===== src/rtl/cla_add32_pipe.sv =====
// ---------------------------------------------------------------------------
// cla_16bits: 16-bit carry-lookahead adder slice.
//   a, b : addends        ci : carry in
//   s    : sum            co : carry out of bit 15
// Four 4-bit lookahead groups plus a second-level lookahead across the groups,
// so no carry ripples between bits or between groups.
// ---------------------------------------------------------------------------
module cla_16bits (
    input  logic [15:0] a,
    input  logic [15:0] b,
    input  logic        ci,
    output logic [15:0] s,
    output logic        co
);

    // Expanded 4-bit lookahead: returns carries into positions 1..4.
    function automatic logic [4:1] la4(input logic [3:0] g, input logic [3:0] p, input logic c);
        logic [4:1] r;
        r[1] = g[0] | (p[0] & c);
        r[2] = g[1] | (p[1] & g[0]) | (p[1] & p[0] & c);
        r[3] = g[2] | (p[2] & g[1]) | (p[2] & p[1] & g[0]) | (p[2] & p[1] & p[0] & c);
        r[4] = g[3] | (p[3] & g[2]) | (p[3] & p[2] & g[1]) | (p[3] & p[2] & p[1] & g[0])
             | (p[3] & p[2] & p[1] & p[0] & c);
        return r;
    endfunction

    logic [15:0] g;
    logic [15:0] p;
    logic [15:0] carry;
    logic [3:0]  grp_g;
    logic [3:0]  grp_p;
    logic [4:0]  grp_c;
    logic [4:1]  gc;
    logic [4:1]  cc;

    // Group generate/propagate, group carries, then in-group carries
    always_comb begin
        g     = a & b;
        p     = a ^ b;
        carry = '0;
        grp_g = '0;
        grp_p = '0;
        grp_c = '0;
        gc    = '0;
        cc    = '0;
        for (int k = 0; k < 4; k++) begin
            gc       = la4(g[4*k +: 4], p[4*k +: 4], 1'b0);
            grp_g[k] = gc[4];
            grp_p[k] = &p[4*k +: 4];
        end
        grp_c[0]   = ci;
        grp_c[4:1] = la4(grp_g, grp_p, ci);
        for (int k = 0; k < 4; k++) begin
            cc                 = la4(g[4*k +: 4], p[4*k +: 4], grp_c[k]);
            carry[4*k]         = grp_c[k];
            carry[4*k + 1 +: 3] = cc[3:1];
        end
        s  = p ^ carry;
        co = grp_c[4];
    end

endmodule

// ---------------------------------------------------------------------------
// cla_add32_pipe: two-stage pipelined 32-bit add/subtract unit.
//   clk, rst_n          : clock (rising edge), async active-low reset
//   in_valid / in_ready : operand beat handshake (in_ready is combinational)
//   a, b, op, cin       : operands; op 00 ADD, 01 SUB, 10 ADC, 11 SBB
//   out_valid/out_ready : result handshake
//   s, co, ov, zero     : registered sum, carry out, signed overflow, zero flag
// Stage 1 adds the low halfword and registers its carry together with the
// high operand halves; stage 2 adds the high halfword into the result register.
// Only WIDTH = 32 is supported (two fixed 16-bit slices).
// ---------------------------------------------------------------------------
module cla_add32_pipe #(
    parameter int unsigned WIDTH = 32,
    parameter int unsigned HALF  = WIDTH / 2
) (
    input  logic             clk,
    input  logic             rst_n,
    input  logic             in_valid,
    output logic             in_ready,
    input  logic [WIDTH-1:0] a,
    input  logic [WIDTH-1:0] b,
    input  logic [1:0]       op,
    input  logic             cin,
    output logic             out_valid,
    input  logic             out_ready,
    output logic [WIDTH-1:0] s,
    output logic             co,
    output logic             ov,
    output logic             zero
);

    logic [WIDTH-1:0] bx;
    logic             c0;
    logic [HALF-1:0]  s_lo_c;
    logic             c16_c;
    logic [HALF-1:0]  s_hi_c;
    logic             co_hi_c;

    logic             s1_valid;
    logic [HALF-1:0]  s_lo_q;
    logic             c16_q;
    logic [HALF-1:0]  a_hi_q;
    logic [HALF-1:0]  bx_hi_q;

    logic             s1_adv;
    logic             s1_load;
    logic             out_load;

    // Subtract is a + ~b + 1; the carry-in variants take cin instead of the constant
    assign bx = op[0] ? ~b : b;
    assign c0 = op[1] ? cin : op[0];

    // Handshake: each stage advances when the stage ahead is empty or draining
    assign s1_adv   = !out_valid || out_ready;
    assign in_ready = !s1_valid || s1_adv;
    assign s1_load  = in_valid && in_ready;
    assign out_load = s1_valid && s1_adv;

    cla_16bits u_lo (
        .a  (a[HALF-1:0]),
        .b  (bx[HALF-1:0]),
        .ci (c0),
        .s  (s_lo_c),
        .co (c16_c)
    );

    cla_16bits u_hi (
        .a  (a_hi_q),
        .b  (bx_hi_q),
        .ci (c16_q),
        .s  (s_hi_c),
        .co (co_hi_c)
    );

    // Stage 1: low-half sum, slice carry and high operand halves
    always_ff @(posedge clk or negedge rst_n) begin
        if (!rst_n) begin
            s1_valid <= 1'b0;
            s_lo_q   <= '0;
            c16_q    <= 1'b0;
            a_hi_q   <= '0;
            bx_hi_q  <= '0;
        end else if (s1_load) begin
            s1_valid <= 1'b1;
            s_lo_q   <= s_lo_c;
            c16_q    <= c16_c;
            a_hi_q   <= a[WIDTH-1:HALF];
            bx_hi_q  <= bx[WIDTH-1:HALF];
        end else if (out_load) begin
            s1_valid <= 1'b0;
        end
    end

    // Stage 2: result register; a load with out_ready high replaces without a bubble
    always_ff @(posedge clk or negedge rst_n) begin
        if (!rst_n) begin
            out_valid <= 1'b0;
            s         <= '0;
            co        <= 1'b0;
            ov        <= 1'b0;
            zero      <= 1'b0;
        end else if (out_load) begin
            out_valid <= 1'b1;
            s         <= {s_hi_c, s_lo_q};
            co        <= co_hi_c;
            ov        <= (a_hi_q[HALF-1] == bx_hi_q[HALF-1]) && (s_hi_c[HALF-1] != a_hi_q[HALF-1]);
            zero      <= ~|{s_hi_c, s_lo_q};
        end else if (out_ready) begin
            out_valid <= 1'b0;
        end
    end

endmodule


===== config.mk =====
export PLATFORM = asap7
export DESIGN_NAME = cla_add32_pipe
export DESIGN_NICKNAME = d
export VERILOG_FILES = /design/src/rtl/cla_add32_pipe.sv
export SDC_FILE = /design/constraint.sdc
export NUM_CORES = 1
export LEC_CHECK = 0
export BUFFER_PORTS_ARGS = -buffer_cell BUFx2_ASAP7_75t_R
export CAP_MARGIN = 20
export CORE_ASPECT_RATIO = 1.5
export CORE_UTILIZATION = 45
export CORNER = TC
export CTS_BUF_LIST = BUFx8_ASAP7_75t_R
export DETAILED_ROUTE_END_ITERATION = 8
export MAX_ROUTING_LAYER = M5
export PLACE_DENSITY = 0.7
export SLEW_MARGIN = 10
export SYNTH_ARGS = -nofsm -noshare
export SYNTH_HDL_FRONTEND = slang
export SYNTH_SLANG_ARGS = --single-unit

===== constraint.sdc =====
# times in ps, capacitances in fF
create_clock -name clk -period 672 [get_ports clk]
set_input_delay 33.6 -clock clk [delete_from_list [all_inputs] [get_ports clk]]
set_output_delay 33.6 -clock clk [all_outputs]
set_load 3 [all_outputs]

== Word level (Yosys, flattened, before mapping) ==
Cells that the tools add are included.
Widths: inputs -> output; s select.

* Register bits: 86
* Bits of input ports: 71
* Output and inout port bits: 37
* Word-level logic and storage cells: 280

* Equality and inequality tests: 2
* Multiplexer cells: 6
* Bitwise logic cells: 243
* Reduce and logical (&&, ||, !) cells: 19

{| class="wikitable"
|+ Operators by type and width
! operator !! count
|-
| $and 1x1->1 || 144
|-
| $or 1x1->1 || 92
|-
| $xor 16x16->16 || 4
|-
| $and 16x16->16 || 2
|-
| $mux 32 || 1
|-
| $not 32->32 || 1
|-
| $reduce_and 4->1 || 8
|-
| $reduce_or 32->1 || 1
|-
| $mux 1 || 5
|-
| $reduce_bool 2->1 || 2
|-
| $logic_and 1x1->1 || 3
|-
| $logic_not 1->1 || 3
|-
| $logic_or 1x1->1 || 2
|-
| $eq 1x1->1 || 1
|-
| $ne 1x1->1 || 1
|}

== Depth between registers and ports, before layout ==
Gate-level depths: netlist of run 1.

* Depth after elaboration: 14
* Mapped depth: 15
* Mapped depth without buffers: 14

== Modules after synthesis ==
Synthesis of run 1 repeated with hierarchy kept, for this count alone.

* Cells, all modules: 571
* Area, all modules: 81.138 sq um

{| class="wikitable"
|+ By module, submodules not included
! module !! times used !! cells each !! area each (sq um) !! sequential area each (sq um)
|-
| cla_add32_pipe || 1 || 405 || 60.842 || 32.601
|-
| cla_16bits || 2 || 83 || 10.148 || 0.000
|}

== Worst setup path after synthesis of run 1 ==
No wires, ideal clock.

* Path type: register to register
* From: register bx_hi_q[8]
* To: register zero
* Setup time: 21.9 ps
* Arrival: 532.6 ps
* Required time: 650.1 ps
* Setup slack: 117.4 ps
* Cell stages (with the launch flop): 15
* Buffers on the path: 0
* Clock period less this slack: 554.6 ps
* Cells stage by stage: DFFASRHQNx1 -> XNOR2x2 -> OR4x1 -> OA211x2 -> AO21x2 -> FAx1 -> INVx1 -> MAJx2 -> MAJx2 -> FAx1 -> OR4x1 -> OR5x1 -> INVx1 -> AND5x1 -> AO32x1

* Cells in the longest elaborated chain, start to end: 11
* Elaborated cells between the ends (all ways): 34
* Classes of those cells: 31 x bitwise; 3 x reduce/logical

{| class="wikitable"
|+ Ends and longest elaborated chain
! what !! line !! RTL
|-
| start: declaration || 106 || <nowiki>logic [HALF-1:0] bx_hi_q;</nowiki>
|-
| start signal: assignment || 151 || <nowiki>bx_hi_q <= bx[WIDTH-1:HALF];</nowiki>
|-
| $xor 16x16->16 or $and 16x16->16 (tied branches) || 39, 38 ||
|-
| $reduce_and 4->1 or $and 1x1->1 (tied branches) || -- ||
|-
| $and 1x1->1 or $or 1x1->1 (tied branches) || -- ||
|-
| $or 1x1->1 or $and 1x1->1 (tied branches) (2 in a row) || 21 || <nowiki>r[3] = g[2] | (p[2] & g[1]) | (p[2] & p[1] & g[0]) | (p[2] & p[1] & p[0] & c);</nowiki>
|-
| $or 1x1->1 (*) || 21 ||
|-
| $and 1x1->1 (*) || 21 ||
|-
| $or 1x1->1 (*) || 21 ||
|-
| $xor 16x16->16 (*) || 58 || <nowiki>s = p ^ carry;</nowiki>
|-
| via s_hi_c[15] || 99 || <nowiki>logic [HALF-1:0] s_hi_c;</nowiki>
|-
| $reduce_or 32->1 (*) || 170 || <nowiki>zero <= ~|{s_hi_c, s_lo_q};</nowiki>
|-
| $logic_not 1->1 (*) || 170 ||
|-
| end signal: assignment || 170 ||
|-
| end: declaration || 92 || <nowiki>output logic zero</nowiki>
|}

Mark *: on every way through the listed nets, which the timed path passes. The rest lies on a longest branch.
A chain may end at the register's enable or synchronous reset.

== Worst setup path in the final report of run 1 ==
* From: register a_hi_q[11]
* To: register zero

* Cells in the longest elaborated chain, start to end: 13
* Elaborated cells between the ends (all ways): 28
* Classes of those cells: 25 x bitwise; 3 x reduce/logical

{| class="wikitable"
|+ Ends and longest elaborated chain
! what !! line !! RTL
|-
| start: declaration || 105 || <nowiki>logic [HALF-1:0] a_hi_q;</nowiki>
|-
| start signal: assignment || 150 || <nowiki>a_hi_q <= a[WIDTH-1:HALF];</nowiki>
|-
| $xor 16x16->16 || 39 || <nowiki>p = a ^ b;</nowiki>
|-
| $and 1x1->1 || 22 || <nowiki>r[4] = g[3] | (p[3] & g[2]) | (p[3] & p[2] & g[1]) | (p[3] & p[2] & p[1] & g[0])</nowiki>
|-
| $or 1x1->1 or $and 1x1->1 (tied branches) (2 in a row) || -- ||
|-
| $or 1x1->1 || -- ||
|-
| $or 1x1->1 (2 in a row) || 21 ||
|-
| $or 1x1->1 (*) || 21 ||
|-
| $and 1x1->1 (*) || 21 ||
|-
| $or 1x1->1 (*) || 21 ||
|-
| $xor 16x16->16 (*) || 58 ||
|-
| via s_hi_c[15] || 99 ||
|-
| $reduce_or 32->1 (*) || 170 ||
|-
| $logic_not 1->1 (*) || 170 ||
|}

Marks and branches as above.

==> out/metrics.csv, run 1 <==
metric;value;unit
tritoncts;done;
first_iter_violations;105;
max_slew_margin;0.343;
ys_types;40;
yosys.area.top_type;DFFASRHQNx1;
post_cts.repair.setup_buffers;0;
cts_buffer_depth;2;
grt-ovfl-total;0;
min_path_type;primary input to register;
yosys-top-cells-area;DFFASRHQNx1 36%, XNOR2x2 7.1%, XOR2x2 6.7%, OA21x2 6.4%, NAND2x1 6.1%;
synthFlopType;DFFASRHQNx1;
clk_pin_slew_worst_paths;20;ps
synth.ff_latch_count;86;
combPwrFrac;0.475;
critPathTopFamily;simple AND/OR/NAND/NOR gates;
ys_warn_count;1;
initial_core_util;0.462;
timing.final.crit_share;0.860;
cts_resized;0;
insertion_delay;56;ps
arrival;618;ps
slew_viol_final;0;
hpwl;1430;um
crit_path_top_delay_cell;DFFASRHQNx1;
dr.pass1.iters;4;
portBuffers;107;
die_width;13.6;um
fin_ws;94.1;ps
fill_cells;1040;
cp_num_buf_inv;2;
dr_wl_m4;93;um
wl_m2;616;um
io_pins;108;
tightest_slew;210;ps
fin_nets;915;
grt_pass1_vias;6023;
antennaDiodeCount;0;
wl_per_cell;1.85;um
syn_avg_cell_area;0.141;um2
drive_gt1_frac;0.431;
grt_setup_unrepaired;false;
setup_tns;0;ps
netlist_instances;641;
intPower;0.403;mW
grt_usage;0.112;
die_area;263;um2
max-cap-violations;0;
core;196;um2
grt_max_degree;63;
area_growth_syn_to_layout;18.7;%
crit_path_max_fanout;7;
viasPerCell;6.45;
drtAntennaViolNets;0;
status;finished clean;
htreeDepth;3;
cp_cell_sequence;XNOR2x1 -> OR4x1 -> OA211x2 -> AO21x2 -> FAx1 -> INVx1 -> MAJx2 -> MAJx2 -> FAx1 -> OR4x1 -> OR5x1 -> INVx1 -> AND5x1 -> AO32x1;
hold_viol_final;0;
clockPowerShare;0.167;
cts_root_buf;BUFx8;
setup_viol;0;
ys_async_sr_fraction;1.00;
synth_area;90.4;um2
wirelength;1780;um
sw_frac_of_total;0.373;
required;712;ps
power_density;5990;nW/um2
place_ws;92.2;ps
post-route-drc-count;0;
p_leak;68.6;nW
irDropWorstVdd;1.69;mV
die_y;19.4;um
finalCriticalPeriod;578;ps
numCtsBuffers;9;
crit_path_start_kind;register;
power.net_switching;0.240;mW
yosysSeqAreaShare;0.361;
place_congestion;0.603;
grt_pass1_wl;2900;um
worstSetupPathType;register to register;
max_freq;1.73;GHz
clock_skew;5.27;ps
seq_power_share;0.358;
cp-end-kind;register;
rows;63;
m3_length;986;um
crit_path_max_incr_delay;77;ps
yosys.area.top_type_share;0.361;
hold_slack;6.86;ps
num_vias;6227;
clkSinkCount;86;
==> flip-flops by register name, indices dropped and copies added (netlist names) <==
name,cells
s,32
a_hi_q,16
bx_hi_q,16
s_lo_q,16
c16_q,1
co,1
out_valid,1
ov,1
s1_valid,1
zero,1
==> power groups by stage <==
stage | clock network (mW) | logic (mW) | registers [mW]
finish | 0.107 | 0.305 | 0.230
floorplan | 0 | 0.248 | 0.228
CTS | 0.109 | 0.307 | 0.231
global placement | 0 | 0.302 | 0.233
global route | 0.113 | 0.320 | 0.233
detailed placement | 0 | 0.304 | 0.234
==> cell usage in the layout (no fill, tap or decap), drive strengths merged, types with 4 or more instances in the layout <==
| master | count |
|---|---|
| AOI21 | 9 |
| DFFASRHQN | 86 |
| NAND2 | 63 |
| XNOR2 | 43 |
| INV | 77 |
| OA21 | 57 |
| OA211 | 17 |
| OR3 | 10 |
| OR4 | 4 |
| OAI22 | 4 |
| NOR2 | 25 |
| AND4 | 8 |
| OAI21 | 5 |
| XOR2 | 40 |
| AND2 | 24 |
| OR2 | 11 |
| TIEHI | 86 |
| AO221 | 12 |
| MAJ | 17 |
| OA22 | 6 |
| AO22 | 5 |
| AOI211 | 5 |
| FA | 9 |
| AND3 | 12 |
| BUF | 140 |
| AO21 | 50 |
==> worst paths after layout <==
check                           depth (start not counted)       start  slack [ps]          to
worst max-delay path                                   14  a_hi_q[11]          94        zero
worst min-delay path                                    3   out_ready           7   out_valid
worst max register to register                         14  a_hi_q[11]          94        zero
worst min register to register                          1          ov          58          ov
max in group asynchronous                               5       rst_n         540  bx_hi_q[0]
min in group asynchronous                               4       rst_n          15  s_lo_q[11]
==> worst min-delay path, stage by stage <==
cell and delay [ps]:
BUFx2 13, BUFx2 19, OAI21x1 10
==> layer usage <==
metal  part of all wire  global-route usage  up-vias
M3                 0.55               0.193      276
M4                0.052              0.0150       62
M6                    0                   -        0
M5                0.048              0.0335        0
M2                 0.35               0.175     3468
M1                    -                   -     2421
M7                    0                   -        -
==> layout make-up <==
class | instances | area, um2 | area share
Multi-Input combinational cell | 449 | 52.1 | 0.486
Clock inverter | 6 | 0.773 | 0.00720
Clock buffer | 9 | 1.57 | 0.0147
Tap cell | 126 | 3.67 | 0.0342
Tie cell | 86 | 3.76 | 0.0351
Sequential cell | 86 | 32.6 | 0.304
Timing Repair Buffer | 131 | 9.64 | 0.0898
Inverter | 72 | 3.15 | 0.0293
==> cell usage after synthesis (all sizes together) (4+ instances only) <==
cell type	instances
AND2	24
AND3	12
AND4	8
AO21	50
AO22	5
AO221	12
AOI21	9
AOI211	5
BUF	33
DFFASRHQN	86
FA	9
INV	72
MAJ	17
NAND2	63
NOR2	25
OA21	57
OA211	17
OA22	6
OAI21	5
OAI22	4
OR2	11
OR3	10
OR4	4
XNOR2	43
XOR2	40
==> logic make-up (layout without fill, tap and decap cells) <==
logic type | Yosys count | in the layout | synth area share
AO/OA/AOI/OAI | 179 | 179 | 0.224
AND/OR/NAND/NOR | 161 | 161 | 0.160
buffers and inverters | 105 | 218 | 0.0619
flip-flops | 86 | 86 | 0.361
XOR/XNOR | 83 | 83 | 0.148
adder cells (fa/ha/maj) | 26 | 26 | 0.0450
other | 1 | 86 | 0.000484
==> metrics by stage <==
stage / cell area (um2) / utilization / power, mW / instances
6_report: 107 / 0.548 / 0.643 / 965
5_1_grt: 107 / 0.548 / 0.666 / 965
4_1_cts: 107 / 0.548 / 0.647 / 963
3_5_place_dp: 104 / 0.529 / 0.539 / 931
3_3_place_gp: 104 / 0.529 / 0.535 / 931
2_1_floorplan: 94.1 / - / 0.476 / 726
==> repair_timing <==
action | CTS | global route
hold endpoints to repair | 37 | 2
setup endpoints to repair | 0 | 0
hold buffers | 17 | 2
(Power assumes the default switching activity.)
==> run 2, diff against run 1 <==
--- a/config.mk
+++ b/config.mk
@@ -5,7 +5,7 @@
 export SDC_FILE = /design/constraint.sdc
 export NUM_CORES = 1
 export LEC_CHECK = 0
-export BUFFER_PORTS_ARGS = -buffer_cell BUFx2_ASAP7_75t_R
+export BUFFER_PORTS_ARGS = -buffer_cell BUFx3_ASAP7_75t_R
 export CAP_MARGIN = 20
 export CORE_ASPECT_RATIO = 1.5
 export CORE_UTILIZATION = 45
==> run 2 against run 1 <==
  * The run now ends with negative hold slack unresolved
  * Hold slack worse by 7.6 ps
  * Final cell count is 0.31% lower
  * Sequential share of layout area is 0.29 points lower
  * Global-route usage barely moved
  * Critical path depth did not move
  * Via count grew 0.35%
  * Count of clock-buffer cells in the layout is the same
  * Largest cell class unchanged
  * Largest power group unchanged
==> out/metrics.csv, run 2 (same netlist as run 1, synthesis figures left out) <==
metric;value;unit;change
status;complete, but fails checks;;
violations;negative hold slack;;
numCtsBuffers;9;;unchanged
rows;63;;unchanged
max_slew_margin;0.430;;+0.0875
max_freq;1.74;GHz;+0.29%
setup_tns;0;ps;unchanged
layout_commonest_cell;BUFx3;;
cts_root_buf;BUFx8;;
cp_cell_sequence;XNOR2x2 -> OR4x1 -> OA211x2 -> AO21x2 -> FAx1 -> INVx1 -> MAJx2 -> MAJx2 -> FAx1 -> OR4x1 -> OR5x1 -> INVx1 -> AND5x1 -> AO32x1;;
hold_viol_final;2;;+2
fin_area;108;um2;+0.95%
hold_slack;-0.740;ps;-7.60 ps
cp-end-kind;register;;
required;708;ps;-4 ps
grt_pass1_vias;6123;;+1.7%
dr.pass1.iters;4;;unchanged
max-cap-violations;0;;unchanged
clk_pin_slew_worst_paths;18;ps;-2 ps
die_width;13.6;um;unchanged
crit_path_max_incr_delay;88;ps;+11 ps
portBuffers;107;;unchanged
initial_core_util;0.462;;unchanged
drtAntennaViolNets;0;;unchanged
p_leak;72.0;nW;+5.0%
setup_viol;0;;unchanged
place_congestion;0.580;;-3.8%
tightest_slew;182;ps;-28.0 ps
r2r_setup_slack;96;ps;+2 ps
grt-ovfl-total;0;;unchanged
clock_skew;4.25;ps;-1.01 ps
insertion_delay;55;ps;about the same
arrival;613;ps;-6 ps
slew_viol_final;0;;unchanged
startpoint;bx_hi_q[8];;
cp-endpoint;zero;;
finalCriticalPeriod;576;ps;-1.66 ps
grt_pass1_wl;2880;um;-0.55%
area_growth_syn_to_layout;19.9;%;
antennaDiodeCount;0;;unchanged
cts_buffer_depth;2;;unchanged
r2r_start;bx_hi_q[8];;
crit_path_start_kind;register;;
reg2reg_depth;14;;unchanged
r2r_end;zero;;
io_pins;108;;unchanged
post_cts.repair.setup_buffers;0;;unchanged
die_area;263;um2;unchanged
grt_usage;0.112;;about the same
grt_max_degree;56;;-11%
timing.final.crit_share;0.858;;-0.00247
layout_common_cells;110 x BUFx3, 86 x DFFASRHQNx1, 86 x TIEHIx1;;
wl_per_cell;1.87;um;+1.4%
htreeDepth;3;;unchanged
first_iter_violations;94;;-10%
post-route-drc-count;0;;unchanged
viasPerCell;6.50;;+0.67%
num_vias;6249;;+0.35%
clkSinkCount;86;;unchanged
irDropWorstVdd;1.81;mV;+6.7%
top_register;s;;
largest_register_ffs;32;;unchanged
crit_path_max_fanout;6;;-1
cp_num_buf_inv;2;;unchanged
hpwl;1460;um;+1.8%
power_density;6020;nW/um2;+0.49%
min_path_type;primary input to async pin;;
crit_path_top_delay_cell;DFFASRHQNx1;;
worstSetupPathType;register to register;;
crit_cells;14;;unchanged
place_area;105;um2;+1.5%
grt_setup_unrepaired;false;;
fin_nets;911;;-0.44%
wirelength;1800;um;+1.1%
die_y;19.4;um;unchanged
core;196;um2;unchanged
tritoncts;done;;
drive_gt1_frac;0.428;;-0.00324
critPathTopFamily;simple AND/OR/NAND/NOR gates;;
-- run 2: cell types whose count changed in the layout (fill, tap and decap cells not counted), sizes merged --
cell / before / now
CKINVDC: 1 / 0
INV: 77 / 79
BUF: 140 / 136
-- run 2: worst min-delay path by stage --
stage	startpoint	end	slack (ps)
floorplan	rst_n	a_hi_q[0]	12
global placement	rst_n	s[8]	48
detailed placement	rst_n	s[7]	48
CTS	rst_n	s[7]	2
global route	rst_n	s[7]	3
finish	rst_n	s[7]	-0.7
-- run 2: layout make-up --
cell class / count / area (um2)
inverters: 72 / 3.15
repair buffers: 127 / 10.9
clock inverters: 7 / 0.496
fillers: 998 / 87.3
well taps: 126 / 3.67
clock buffers: 9 / 1.57
flip-flops and latches: 86 / 32.6
tie cells: 86 / 3.76
multi-input cells: 449 / 52.1
-- run 2: report_power, final --
group	switching, mW	leakage (nW)	total [mW]	internal (mW)
clock	0.0544	2.66	0.104	0.0494
sequential	0.0363	15.7	0.231	0.195
combinational	0.148	53.6	0.317	0.169
total	0.239	72.0	0.652	0.413
-- run 2: per-layer routing --
layer | global-route usage | routed length [um] | vias up
M3 | 0.195 | 1010 | 281
M4 | 0.0148 | 111 | 75
M2 | 0.172 | 590 | 3477
M5 | 0.0334 | 92 | 0
M6 | - | 0 | 0
M7 | - | 0 | -
M1 | - | - | 2416
-- run 2: what timing repair did --
action | in CTS | in global routing
hold endpoints to repair | 46 | 0
hold buffers | 16 | 0
resized for setup | 0 | 0
-- run 2: worst reg2reg max path: stages (launching register included) --
cell	delay, ps
DFFASRHQNx1	88
XNOR2x2	47
OR4x1	37
OA211x2	32
AO21x2	31
FAx1	31
INVx1	17
MAJx2	31
MAJx2	33
FAx1	49
OR4x1	42
OR5x1	47
INVx1	10
AND5x1	40
AO32x1	24
-- run 2: stage by stage --
step / std cells / util / hold WS (ps) / worst slack [ps] / total power, mW
after global routing: 962 / 0.554 / 2.93 / 77.7 / 0.674
after detailed placement: 930 / 0.537 / 47.7 / 96.4 / 0.552
after CTS: 962 / 0.554 / 1.90 / 96.6 / 0.656
after floorplan: 726 / - / 12.4 / 117 / 0.476
after global placement: 930 / 0.537 / 47.7 / 103 / 0.547
final: 962 / 0.554 / -0.740 / 95.7 / 0.652
